<file path="src/rtl/sequential_divider.sv">
// Multi-cycle restoring divider (quotient + remainder, RISC-V DIV/DIVU/REM/REMU semantics).
// Signed operation is built only when SIGNED_DIV_EN is defined; otherwise everything is unsigned.
module sequential_divider #(
    parameter int l = 16
) (
    input  logic         Clk,
    input  logic         Reset,
    input  logic         Start,
    input  logic         Signed,
    input  logic [l-1:0] X,
    input  logic [l-1:0] Y,
    output logic         Busy,
    output logic         Done,
    output logic [l-1:0] Q,
    output logic [l-1:0] R,
    output logic         DivZero,
    output logic         Overflow
);

    localparam int CW = $clog2(l + 1);

    typedef enum logic [1:0] {IDLE, CALC, DONE} state_t;

    state_t        state, nstate;
    logic [CW-1:0] cnt;
    logic [l-1:0]  rem, dvd, dvs;
    logic [l:0]    sh, diff;
    logic [l-1:0]  rem_nx, dvd_nx;
    logic [l-1:0]  xa, ya;
    logic          ovf_case;

`ifdef SIGNED_DIV_EN
    logic qneg, rneg, ovf;
    logic xneg, yneg;

    assign xneg     = Signed & X[l-1];
    assign yneg     = Signed & Y[l-1];
    assign xa       = xneg ? -X : X;
    assign ya       = yneg ? -Y : Y;
    assign ovf_case = Signed && (X == {1'b1, {(l-1){1'b0}}}) && (Y == '1);
    assign Overflow = ovf;
`else
    logic unused_signed;

    assign unused_signed = Signed;
    assign xa            = X;
    assign ya            = Y;
    assign ovf_case      = 1'b0;
    assign Overflow      = 1'b0;
`endif

    // One restoring step: diff[l] is the borrow of the l+1 bit trial subtraction.
    assign sh     = {rem, dvd[l-1]};
    assign diff   = sh - {1'b0, dvs};
    assign rem_nx = diff[l] ? sh[l-1:0] : diff[l-1:0];
    assign dvd_nx = {dvd[l-2:0], ~diff[l]};

    assign Busy = (state != IDLE);
    assign Done = (state == DONE);

    always_ff @(posedge Clk or posedge Reset) begin
        if (Reset) state <= IDLE;
        else       state <= nstate;
    end

    always_comb begin
        nstate = state;
        case (state)
            IDLE: if (Start) nstate = ((Y == '0) || ovf_case) ? DONE : CALC;
            CALC: if (cnt == CW'(1)) nstate = DONE;
            DONE: nstate = IDLE;
            default: nstate = IDLE;
        endcase
    end

    always_ff @(posedge Clk or posedge Reset) begin
        if (Reset) begin
            cnt     <= '0;
            rem     <= '0;
            dvd     <= '0;
            dvs     <= '0;
            Q       <= '0;
            R       <= '0;
            DivZero <= 1'b0;
`ifdef SIGNED_DIV_EN
            qneg    <= 1'b0;
            rneg    <= 1'b0;
            ovf     <= 1'b0;
`endif
        end else begin
            case (state)
                IDLE: if (Start) begin
                    DivZero <= 1'b0;
`ifdef SIGNED_DIV_EN
                    ovf     <= 1'b0;
`endif
                    if (Y == '0) begin
                        Q       <= '1;
                        R       <= X;
                        DivZero <= 1'b1;
                    end else if (ovf_case) begin
                        Q <= X;
                        R <= '0;
`ifdef SIGNED_DIV_EN
                        ovf <= 1'b1;
`endif
                    end else begin
                        dvd <= xa;
                        dvs <= ya;
                        rem <= '0;
                        cnt <= CW'(l);
`ifdef SIGNED_DIV_EN
                        qneg <= xneg ^ yneg;
                        rneg <= xneg;
`endif
                    end
                end
                CALC: begin
                    rem <= rem_nx;
                    dvd <= dvd_nx;
                    cnt <= cnt - CW'(1);
                    // Results land on the last step so they are valid while Done is high.
                    if (cnt == CW'(1)) begin
`ifdef SIGNED_DIV_EN
                        Q <= qneg ? -dvd_nx : dvd_nx;
                        R <= rneg ? -rem_nx : rem_nx;
`else
                        Q <= dvd_nx;
                        R <= rem_nx;
`endif
                    end
                end
                default: ;
            endcase
        end
    end

endmodule

</file>
<file path="config.mk">
export PLATFORM = ihp-sg13g2
export DESIGN_NAME = sequential_divider
export DESIGN_NICKNAME = d
export VERILOG_FILES = /design/src/rtl/sequential_divider.sv
export SDC_FILE = /design/constraint.sdc
export NUM_CORES = 1
export LEC_CHECK = 0
export ABC_AREA = 1
export BUFFER_PORTS_ARGS = -buffer_cell sg13g2_buf_2
export CAP_MARGIN = 20
export CORE_MARGIN = 18
export CORE_UTILIZATION = 59
export CTS_CLUSTER_DIAMETER = 150
export DETAILED_ROUTE_END_ITERATION = 16
export PLACE_DENSITY = 0.95
export SYNTH_ARGS = -nofsm -noshare
export SYNTH_HDL_FRONTEND = slang
export SYNTH_SLANG_ARGS = --single-unit
</file>
<file path="constraint.sdc">
create_clock -name Clk -period 6 [get_ports Clk]
set_input_delay 1.2 -clock Clk [delete_from_list [all_inputs] [get_ports Clk]]
set_output_delay 1.2 -clock Clk [all_outputs]
set_load 0.1 [all_outputs]
</file>
==> results of run 1 <==
==> routing by layer <==
metal,track usage,vias up,wire [um]
Metal1,-,2036,-
Metal2,0.238,1784,8000
Metal3,0.140,174,6820
Metal4,0,2,904
Metal5,0,-,2
==> worst max-delay path: stages <==
cell             delay [ns]
sg13g2_buf_2           0.06
sg13g2_nor4_1          0.25
sg13g2_nand4_1         0.22
sg13g2_nand3b_1        0.14
sg13g2_nand2_1         0.18
sg13g2_inv_1           0.16
sg13g2_buf_1           0.16
sg13g2_buf_1           0.16
sg13g2_nor2_1          0.15
sg13g2_nand3_1         0.14
sg13g2_nor2b_2         0.11
==> stage by stage <==
step / setup WS, ns / utilization / hold WS [ns] / power (mW) / area, um2
after floorplan: 3.07 / - / 0.278 / 2.29 / 8390
after global placement: 2.96 / 0.648 / 0.277 / 2.46 / 9000
after detailed placement: 2.93 / 0.648 / 0.280 / 2.52 / 9000
after CTS: 3.28 / 0.679 / 0.292 / 2.88 / 9430
after global routing: 3.12 / 0.679 / 0.311 / 3.05 / 9430
final: 3.29 / 0.679 / 0.291 / 2.89 / 9430
==> report_power, final <==
group	total (mW)	internal [mW]	switching, mW
Combinational	1.25	0.386	0.867
Clock	0.353	0.205	0.148
Sequential	1.28	1.16	0.116
==> final timing paths <==
kind / to / slack (ns) / cells after the start
setup / recovery: R[8] / 3.29 / 11
hold / removal: Q[6] / 0.29 / 2
setup reg to reg: R[10] / 3.37 / 23
hold reg to reg: Q[6] / 0.29 / 2
max in group asynchronous: Q[0] / 3.86 / 6
min in group asynchronous: Q[12] / 1.19 / 2
==> registers in the layout, summed over array words and instances, names as in the netlist <==
register	count
DivZero	1
Q	16
R	16
cnt	5
dvd	16
dvs	16
rem	16
state	2
==> area by class of cell <==
type / instances / area, um2
clock buffers: 17 / 392
tie cells: 1 / 7.26
clock inverters: 8 / 43.5
inverters: 63 / 350
multi-input cells: 370 / 3410
fillers: 652 / 4460
flip-flops and latches: 88 / 4310
repair buffers: 109 / 916
==> cells in the mapped netlist (all sizes together) <==
library cell,number
nand2,122
dfrbpq,88
inv,63
nor2,46
nand3,42
a21oi,29
a22oi,28
nor2b,28
o21ai,25
buf,22
nand2b,13
xnor2,13
mux2,8
nor4,4
and2,3
xor2,3
a21o,2
nand4,2
dlygate4sd2,1
nand3b,1
or2,1
tielo,1
==> cells by family after synthesis <==
kind of cell / after synthesis
xor+xnor: 16
simple gates: 262
other cells: 1
buf+inv: 86
compound gates: 84
flops: 88
mux: 8
==> results.txt, run 1 <==
----------------------------------------------------
[STA]
  Pins over their fanout limit ... 1
  Maximum clock skew at final layout ... ~0.005 ns
  Total negative setup slack ... 0 ns
  Least-Margin Pin Slew ... roughly 0.28 ns
  Setup Viol. Count Final ... 0
  Ratio of final minimum period to clock period ... 0.451
  Unrepaired setup endpoints after global routing ... no
  Relative slew slack ... 0.890
  Count of final max-slew check failures ... 0
  Final count of hold timing violations ... 0
  Max Clk Rate ... ~370 MHz
  Minimum clock period ... between 2 and 3 ns

[Floorplan]
  Count of standard-cell rows ... 31
  Standard cell core area ... ~0.014 mm2
  Initial core utilization ... 0.604
  Number of top-level pins ... between 70 and 80
  Die height ... about 160 um
  Overall die area ... around 0.024 mm2
  Tapcells ... 0
  Floorplan die width ... approximately 160 um

[Final layout]
  Proportion of layout cells with a drive suffix above 1 ... 0.188
  Post-route insts no fill ... around 660
  Post-layout net count ... approximately 700
  Diodes inserted ... 0
  Top library cells by usage in the layout, fill and taps aside ... 102 x sg13g2_nand2_1, 88 x sg13g2_dfrbpq_1, 69 x sg13g2_inv_1, 69 x sg13g2_buf_2, 44 x sg13g2_nor2_1
  Most common cell after layout, fill and taps aside ... sg13g2_nand2_1
  Area growth syn-to-layout ... 12.5%

[Synthesis]
  Dominant combinational cell family by area after synthesis ... simple AND/OR/NAND/NOR gates
  Mean cell area of the mapped netlist ... ~15 um2
  Simple-gate share of the synthesized area ... 0.263
  Post-synthesis sequential element count ... 88
  Multiplexer share of the synthesized area ... 0.0173
  Number of warning messages in the yosys log ... 1
  Synthesized netlist cell count ... between 500 and 600
  Share of Yosys cell area claimed by the top area cell type ... 0.514
  Xor-xnor portion of the synthesized cell area ... 0.0277
  Distinct cell type count after synthesis ... 30
  Synthesized area ... approximately 0.0084 mm2
  Compound-gate portion of the synthesized area ... 0.0990
  Sequential fraction of the synthesis area ... 0.514
  Leading post-synthesis cells by cell area ... sg13g2_dfrbpq_1 51%, sg13g2_nand2_1 8.8%, sg13g2_nand3_1 4.5%
  Cell taking the most area after synthesis ... sg13g2_dfrbpq_1
  Net count after synthesis ... around 580

[GRT]
  Vias in the first global route ... approximately 4,000
  Initial antenna violation count ... 0
  Grt ovf ... 0
  Overall routing resource usage ... 0.0916
  First-pass GRT wire length ... between 20,000 and 30,000 um
  Pin count of the biggest net entering global routing ... 17

[Routing]
  Iteration-0 DRC count of the detailed router ... around 370
  Number of routed nets with antenna violations ... 0
  Total Routed Length ... 15,700 um
  DRC errors left ... 0
  Per-cell routed wire length ... approximately 24 um
  Post-DR vias/cell ... between 6 and 7
  Vias post-DR ... approximately 4,000
  Total iterations of the first detailed-routing run ... 5

[CTS]
  Library cell used as clock root buffer ... sg13g2_buf_4
  Total clock sinks ... 88
  Clock H-tree levels ... 4
  Source-to-sink clock delay at the later pin of the worst-skew pair ... around 0.34 ns
  Max Buffers Root-to-Sink ... 2
  TritonCTS clock tree ... built
  Clock-pin slew on the worst setup and hold paths ... approximately 0.04 ns
  Setup Fix Bufs, Post-CTS ... 0
  Number of CTS-inserted buffers ... 17
  Count of hold buffers inserted by post-cts repair ... 0
  Total of cells resized after clock tree synthesis ... 0

[Critical path]
  Endpoint kind of the worst setup timing path ... register
  Data arrival time of the critical path ... 2.93 ns
  Largest fanout on the critical path ... 8
  Type of element launching the critical path ... input port
  Source of the worst register-to-register timing path ... rem[1]
  Kind of critical path ... input port to register
  Worst path required time ... roughly 6.2 ns
  Launch point of the critical path ... Y[8]

[Placed design]
  Placed cells ... about 630
  Number of port buffers ... a little under 70
  Post-DP HPWL ... approximately 12,000 um
  Final RePlAce weighted congestion ... between 0.5 and 0.6

[Min path]
  Start point of the worst min-delay path ... Q[6]
  Classification of the worst-slack hold path ... register to register

[Outcome]
  Status ... finished with violations
  Failing checks ... fanout limit

[Pwr]
  Worst VDD drop ... between 4 and 5 mV
  Leakage power of the design ... between 300 and 400 nW
  Pwr per Cell Area ... 306 mW/mm2

[Flow run]
  Max Cap Violations ... 0

----------------------------------------------------
Power figures use the tool's default switching activity.
==> run 2, diff against run 1 <==
--- a/config.mk
+++ b/config.mk
@@ -9,10 +9,10 @@
 export BUFFER_PORTS_ARGS = -buffer_cell sg13g2_buf_2
 export CAP_MARGIN = 20
 export CORE_MARGIN = 18
-export CORE_UTILIZATION = 59
+export CORE_UTILIZATION = 52
 export CTS_CLUSTER_DIAMETER = 150
 export DETAILED_ROUTE_END_ITERATION = 16
-export PLACE_DENSITY = 0.95
+export PLACE_DENSITY = 0.89
 export SYNTH_ARGS = -nofsm -noshare
 export SYNTH_HDL_FRONTEND = slang
 export SYNTH_SLANG_ARGS = --single-unit
==> constraint.sdc (replaced) <==
create_clock -name Clk -period 2.4 [get_ports Clk]
set_input_delay 0.48 -clock Clk [delete_from_list [all_inputs] [get_ports Clk]]
set_output_delay 0.48 -clock Clk [all_outputs]
set_load 0.1 [all_outputs]
==> run 2 against run 1 <==
  * The flow still finishes with violations (fanout limit)
  * Core utilization down 7.8 points
  * Power rose to 2.5 times the previous value
  * Wire length up 6.0%
  * Register-to-register slack worse by 3.2 ns
  * Sequential power rose to 2.5 times the previous value
  * Final area up 0.77%
  * Clock skew down 0.0017 ns
  * Non-clock buffer count up 7
  * Worst setup slack worse by 3.1 ns
  * Cell count up 1.1%
  * Worst hold slack better by 0.0035 ns
  * Via count up 1.0%
  * Critical endpoint is now R[10]
  * Largest cell class unchanged
  * Largest power group unchanged
==> results.txt, run 2 (synthesis results as in run 1) <==
----------------------------------------------------
[STA]
  Count of final max-slew check failures ... 0 (unchanged)
  Fin worst setup slack ... 0.153 ns (-3.14 ns)
  Ratio of final minimum period to clock period ... 0.936
  Total negative setup slack ... 0 ns (unchanged)
  Setup Viol. Count Final ... 0 (unchanged)
  Worst hold slack ... 0.295 ns (+0.00348 ns)
  Final count of hold timing violations ... 0 (unchanged)
  Maximum clock skew at final layout ... 0.00344 ns (-0.00168 ns)
  Relative slew slack ... 0.837 (-0.0526)
  Max Clk Rate ... between 400 and 500 MHz
  Pins over their fanout limit ... 1 (unchanged)
  Least-Margin Pin Slew ... 0.408 ns (+0.132 ns)
  Minimum clock period ... ~2.2 ns

[CTS]
  TritonCTS clock tree ... built
  Number of CTS-inserted buffers ... 17 (unchanged)
  Library cell used as clock root buffer ... sg13g2_buf_4
  Total clock sinks ... 88 (unchanged)
  Source-to-sink clock delay at the later pin of the worst-skew pair ... 0.34 ns (about the same)
  Clock H-tree levels ... 4 (unchanged)
  Max Buffers Root-to-Sink ... 2 (unchanged)
  Clock-pin slew on the worst setup and hold paths ... 0.04 ns (about the same)
  Setup Fix Bufs, Post-CTS ... 0 (unchanged)

[Placed design]
  Post-DP HPWL ... 13,200 um (+5.7%)
  Placed cells ... 638 (+1.1%)
  Number of port buffers ... 69 (unchanged)
  Final RePlAce weighted congestion ... 0.499 (-3.8%)
  Dpl ws ... 0.138 ns (-2.79 ns)
  Cell area after placement ... 0.00906 mm2 (+0.63%)

[Floorplan]
  Number of top-level pins ... 72 (unchanged)
  Tapcells ... 0 (unchanged)
  Die height ... 163 um (+5.0%)
  Overall die area ... 0.0266 mm2 (+10%)
  Standard cell core area ... 0.0158 mm2 (+14%)
  Initial core utilization ... 0.531 (-0.0731)
  Count of standard-cell rows ... 33 (+6.5%)
  Floorplan die width ... 163 um (+5.0%)

[Final layout]
  Top library cells by usage in the layout, fill and taps aside ... 102 x sg13g2_nand2_1, 88 x sg13g2_dfrbpq_1, 73 x sg13g2_buf_2, 69 x sg13g2_inv_1, 44 x sg13g2_nor2_1
  Area growth syn-to-layout ... 13.4%
  Final core utilization ... 0.601 (-0.0776)
  Post-route cell area ... 0.00951 mm2 (+0.77%)
  Post-layout net count ... 693 (+1.0%)
  Proportion of layout cells with a drive suffix above 1 ... 0.195 (+0.00707)
  Diodes inserted ... 0 (unchanged)
  Most common cell after layout, fill and taps aside ... sg13g2_nand2_1
  Post-route insts no fill ... 663 (+1.1%)

[Pwr]
  Leakage power of the design ... 445 nW (+30%)
  Pwr per Cell Area ... 766 mW/mm2 (+150%)
  Comb pwr share ... 0.438 (+0.004)
  NetSw ... 2.86 mW (+150%)
  Total chip power ... 7.29 mW (+150%)
  Sw Ratio ... 0.393 (+0.00100)
  Worst VDD drop ... 8.21 mV (+85%)
  Clock group share of total power ... 0.122 (about the same)
  Sequential power share ... 0.439 (-0.004)
  Int Power ... 4.42 mW (+150%)

[Outcome]
  Failing checks ... fanout limit
  Status ... finished with violations

[Critical path]
  Worst path required time ... 2.62 ns (-3.60 ns)
  Largest fanout on the critical path ... 8 (unchanged)
  Type of element launching the critical path ... register
  Endpoint kind of the worst setup timing path ... register
  Kind of critical path ... register to register
  Data arrival time of the critical path ... 2.46 ns (-0.47 ns)

[Routing]
  DRC errors left ... 0 (unchanged)
  Vias post-DR ... 4,037 (+1.0%)
  Per-cell routed wire length ... 25.2 um (+4.9%)
  Post-DR vias/cell ... 6.09 (about the same)
  Number of routed nets with antenna violations ... 0 (unchanged)
  Total Routed Length ... 16,700 um (+6.0%)
  Total iterations of the first detailed-routing run ... 4 (-1)
  Iteration-0 DRC count of the detailed router ... 289 (-21%)

[Flow run]
  Max Cap Violations ... 0 (unchanged)

[GRT]
  Pin count of the biggest net entering global routing ... 17 (unchanged)
  Vias in the first global route ... 4,171 (+5.0%)
  Grt ovf ... 0 (unchanged)
  Initial antenna violation count ... 0 (unchanged)
  First-pass GRT wire length ... 26,500 um (+5.2%)
  Overall routing resource usage ... 0.0883 (-0.00331)

[Min path]
  Classification of the worst-slack hold path ... register to register

----------------------------------------------------
## run 2: cell count changes in the layout (fill, tap and decap cells not counted)
| cell | delta |
|---|---|
| sg13g2_buf_2 | +4 |
| sg13g2_buf_4 | +2 |
| sg13g2_buf_1 | +1 |
## run 2: timing repair
action                                  4_1_cts  5_1_grt
resized for setup                             0        5
hold buffers                                  0        0
endpoints found under the setup margin        0       16
## run 2: final timing paths
kind                              from  endpoint  slack, ns  cells past startpoint
worst max-delay path            rem[1]     R[10]       0.15                     22
worst min-delay path              Q[8]      Q[8]       0.29                      2
worst max register to register  rem[1]     R[10]       0.15                     22
worst min register to register    Q[8]      Q[8]       0.29                      2
max in group asynchronous        Reset      R[5]       1.28                      5
min in group asynchronous        Reset      Q[4]       0.45                      2
## run 2: layout make-up
cell class	instances	area [um2]
Clock buffer	17	392
Clock inverter	8	43.5
Fill cell	855	6300
Inverter	63	350
Multi-Input combinational cell	370	3410
Sequential cell	88	4310
Tie cell	1	7.26
Timing Repair Buffer	116	989
## run 2: worst max-delay path, cell delays in order (launching register included)
cell and delay, ns:
sg13g2_dfrbpq_1 0.23, sg13g2_xnor2_1 0.14, sg13g2_nor2b_2 0.15, sg13g2_nor2b_2 0.05, sg13g2_nand2_2 0.04, sg13g2_nand3_1 0.11, sg13g2_nand2_2 0.06, sg13g2_nand3_1 0.14
sg13g2_nand2_2 0.06, sg13g2_nand3_1 0.12, sg13g2_nand2_2 0.06, sg13g2_nand3_1 0.09, sg13g2_nand2_2 0.06, sg13g2_nand2_2 0.05, sg13g2_nand2_2 0.05, sg13g2_nand2_2 0.05
sg13g2_nand3_1 0.08, sg13g2_nand2_2 0.09, sg13g2_nor2_2 0.10, sg13g2_buf_4 0.15, sg13g2_nand2_1 0.08, sg13g2_nand3_1 0.07, sg13g2_nor2b_1 0.10
## run 2: per-layer routing
metal	vias to the layer above	routed length, um	track usage
Metal3	152	7000	0.127
Metal4	6	784	0.00274
Metal1	2053	-	-
Metal5	-	60	0
Metal2	1826	8830	0.236
## run 2: power by group through the flow
stage                     Sequential (mW)  Combinational [mW]  Clock (mW)
after floorplan                      3.92                1.82           0
after detailed placement             3.22                3.11           0
after global placement               3.19                3.00           0
final                                3.20                3.19       0.890
after CTS                            3.20                3.16       0.902
after global routing                 3.25                3.48       0.962
==> run 3, diff against run 2 <==
--- a/config.mk
+++ b/config.mk
@@ -5,14 +5,13 @@
 export SDC_FILE = /design/constraint.sdc
 export NUM_CORES = 1
 export LEC_CHECK = 0
-export ABC_AREA = 1
 export BUFFER_PORTS_ARGS = -buffer_cell sg13g2_buf_2
 export CAP_MARGIN = 20
 export CORE_MARGIN = 18
-export CORE_UTILIZATION = 52
+export CORE_UTILIZATION = 53
 export CTS_CLUSTER_DIAMETER = 150
 export DETAILED_ROUTE_END_ITERATION = 16
-export PLACE_DENSITY = 0.89
+export PLACE_DENSITY = 0.76
 export SYNTH_ARGS = -nofsm -noshare
 export SYNTH_HDL_FRONTEND = slang
 export SYNTH_SLANG_ARGS = --single-unit
==> run 3 against run 2 <==
  * The flow still finishes with violations (fanout limit)
  * Count of clock-buffer cells in the layout stayed put
  * Final area is 13% higher
  * Worst hold slack worse by 0.013 ns
  * Core utilization hardly changed
  * Power is 14% higher
  * Clock skew is 0.00093 ns higher
  * Non-clock buffer count is 33 higher
  * Clock power is 0.9% lower
  * Combinational power is 27% higher
  * First-iteration DRC count is 11% higher
  * Fmax is 0.70% lower
  * Cell count is 11% higher
==> results.txt, run 3 <==
----------------------------------------------------
[Outcome]
  Status ... finished with violations
  Failing checks ... fanout limit

[Critical path]
  Endpoint kind of the worst setup timing path ... register
  Worst path required time ... 2.62 ns (about the same)
  Data arrival time of the critical path ... 2.48 ns (+0.02 ns)
  Type of element launching the critical path ... register
  Critical path's largest stage delay ... 0.35 ns (+0.12 ns)
  Kind of critical path ... register to register
  Cell seen most often among critical-path stages ... sg13g2_a221oi_1
  Crit-path cells ... nor2b_2, nor4_1, a221oi_1, buf_1, a221oi_1, o21ai_1, a21o_1, a221oi_1, mux2_1, nand3_1
  Largest fanout on the critical path ... 7 (-1)
  Worst-path cell with the longest stage delay ... sg13g2_a221oi_1

[Synthesis]
  Top cells by instance count after synthesis ... 92 x sg13g2_o21ai_1, 88 x sg13g2_dfrbpq_1, 47 x sg13g2_nand2_1
  Dominant register cell in the synthesized netlist ... sg13g2_dfrbpq_1
  Mean cell area of the mapped netlist ... 15.6 um2 (+1.3%)
  Count leader, synth ... sg13g2_o21ai_1
  Synthesized area ... 0.00963 mm2 (+15%)
  Number of warning messages in the yosys log ... 1 (unchanged)
  Net count after synthesis ... 654 (+13%)
  Share of Yosys cell area claimed by the top area cell type ... 0.448 (-0.0664)
  Cell taking the most area after synthesis ... sg13g2_dfrbpq_1
  Synthesized netlist cell count ... 618 (+13%)
  Leading post-synthesis cells by cell area ... sg13g2_dfrbpq_1 45%, sg13g2_o21ai_1 8.7%, sg13g2_a21oi_1 3.9%
  Distinct cell type count after synthesis ... 39 (+30%)
  Sequential fraction of the synthesis area ... 0.448 (-0.0664)
  Post-synthesis sequential element count ... 88 (unchanged)

[Final layout]
  Diodes inserted ... 0 (unchanged)
  Post-route cell area ... 0.0107 mm2 (+13%)
  Top library cells by usage in the layout, fill and taps aside ... 92 x sg13g2_o21ai_1, 88 x sg13g2_dfrbpq_1, 74 x sg13g2_buf_2, 73 x sg13g2_buf_1, 47 x sg13g2_nand2_1
  Most common cell after layout, fill and taps aside ... sg13g2_o21ai_1
  Post-route insts no fill ... 738 (+11%)
  Area growth syn-to-layout ... 11.1%
  Proportion of layout cells with a drive suffix above 1 ... 0.156 (-0.0387)
  Post-layout net count ... 768 (+11%)

[Floorplan]
  Die height ... 171 um (+4.8%)
  Number of top-level pins ... 72 (unchanged)
  Standard cell core area ... 0.0178 mm2 (+12%)
  Initial core utilization ... 0.542 (+0.0110)
  Tapcells ... 0 (unchanged)
  Floorplan die width ... 171 um (+4.8%)
  Overall die area ... 0.0292 mm2 (+9.8%)
  Count of standard-cell rows ... 35 (+6.1%)

[Routing]
  Number of routed nets with antenna violations ... 0 (unchanged)
  Total iterations of the first detailed-routing run ... 5 (+1)
  Routed wl Metal3 ... 8140 um (+16%)
  Post-DR vias/cell ... 6.41 (+5.3%)
  Per-cell routed wire length ... 24.3 um (-3.2%)
  DRC errors left ... 0 (unchanged)
  Iteration-0 DRC count of the detailed router ... 320 (+11%)
  Vias post-DR ... 4,734 (+17%)
  Wire length on Metal2 ... 9190 um (+4.1%)
  Total Routed Length ... 18,000 um (+7.7%)
  Detail Route Metal4 WL ... 609 um (-22%)

[STA]
  Max Clk Rate ... 442 MHz (-0.70%)
  Worst hold slack ... 0.281 ns (-0.0134 ns)
  Setup Viol. Count Final ... 0 (unchanged)
  Least-Margin Pin Slew ... 0.461 ns (+0.0533 ns)
  Fin worst setup slack ... 0.137 ns (-0.0158 ns)
  Final count of hold timing violations ... 0 (unchanged)
  Ratio of final minimum period to clock period ... 0.943 (+0.00656)
  Relative slew slack ... 0.816 (-0.0212)
  Count of final max-slew check failures ... 0 (unchanged)
  Maximum clock skew at final layout ... 0.00437 ns (+0.000930 ns)
  Pins over their fanout limit ... 1 (unchanged)
  Minimum clock period ... 2.26 ns (+0.0158 ns)

[CTS]
  Total of cells resized after clock tree synthesis ... 0 (unchanged)
  Clock H-tree levels ... 4 (unchanged)
  Library cell used as clock root buffer ... sg13g2_buf_4
  TritonCTS clock tree ... built
  Total clock sinks ... 88 (unchanged)
  Source-to-sink clock delay at the later pin of the worst-skew pair ... 0.34 ns (about the same)
  Clock-pin slew on the worst setup and hold paths ... 0.03 ns (about the same)
  Max Buffers Root-to-Sink ... 2 (unchanged)
  Setup Fix Bufs, Post-CTS ... 0 (unchanged)
  Number of CTS-inserted buffers ... 17 (unchanged)
  Count of hold buffers inserted by post-cts repair ... 0 (unchanged)

[GRT]
  Overall routing resource usage ... 0.0845 (-0.00380)
  Pin count of the biggest net entering global routing ... 17 (unchanged)
  Initial antenna violation count ... 0 (unchanged)
  Grt ovf ... 0 (unchanged)
  First-pass GRT wire length ... 28,600 um (+8.0%)
  Vias in the first global route ... 4,644 (+11%)

[Pwr]
  Worst VDD drop ... 8.22 mV (+0.22%)
  Pwr per Cell Area ... 778 mW/mm2 (+1.5%)
  Leakage power of the design ... 502 nW (+13%)
  Total chip power ... 8.32 mW (+14%)

[Flow run]
  Max Cap Violations ... 0 (unchanged)

[Placed design]
  Dpl ws ... 0.173 ns (+0.0355 ns)
  Placed cells ... 706 (+11%)
  Post-DP HPWL ... 14,100 um (+7.2%)
  Final RePlAce weighted congestion ... 0.500 (+0.30%)
  Number of port buffers ... 69 (unchanged)
  Cell area after placement ... 0.0102 mm2 (+13%)

[Min path]
  Classification of the worst-slack hold path ... register to register

----------------------------------------------------
run 3: critical path: cells and delay by family, from the launching register on:
kind	cells	cell delay (ns)
flip-flops	1	0.25
AO/OA/AOI/OAI	5	1.15
buffers and inverters	1	0.15
AND/OR/NAND/NOR	3	0.36
multiplexers	1	0.23
run 3: cells by family (layout without fill, tap and decap cells):
logic type | Yosys count | count (layout) | synth area share
other | 1 | 1 | 0.000754
buffers and inverters | 83 | 203 | 0.0784
AND/OR/NAND/NOR | 240 | 240 | 0.238
XOR/XNOR | 27 | 27 | 0.0407
flip-flops | 88 | 88 | 0.448
AO/OA/AOI/OAI | 166 | 166 | 0.170
multiplexers | 13 | 13 | 0.0247
run 3: area by class of cell:
cell class | instances | area [um2]
Clock buffer | 17 | 392
Clock inverter | 8 | 43.5
Fill cell | 948 | 7080
Inverter | 29 | 160
Multi-Input combinational cell | 446 | 4560
Sequential cell | 88 | 4310
Tie cell | 1 | 7.26
Timing Repair Buffer | 149 | 1230
run 3: final timing paths:
check,cells after the start,slack (ns),to,from
max,10,0.14,R[13],rem[6]
min,2,0.28,Q[9],Q[9]
max reg2reg,10,0.14,R[13],rem[6]
min reg2reg,2,0.28,Q[9],Q[9]
max in group asynchronous,5,1.27,Q[5],Reset
min in group asynchronous,2,0.51,rem[9],Reset
run 3: per-stage QoR:
| step | util | setup TNS, ns |
|---|---|---|
| final | 0.602 | 0 |
| after global routing | 0.602 | -0.0345 |
| after CTS | 0.599 | 0 |
| after detailed placement | 0.574 | 0 |
| after global placement | 0.574 | 0 |
| after floorplan | - | 0 |
run 3: power breakdown:
group          switching, mW  internal (mW)  total (mW)
registers              0.395           2.99        3.38
clock network          0.369          0.513       0.882
logic                   2.65           1.40        4.06
run 3: metal layers:
| metal | share of wire | vias to the layer above | track usage |
|---|---|---|---|
| Metal5 | 0.0012 | - | 0 |
| Metal4 | 0.034 | 2 | 0 |
| Metal3 | 0.45 | 131 | 0.132 |
| Metal2 | 0.51 | 2142 | 0.215 |
| Metal1 | - | 2459 | - |
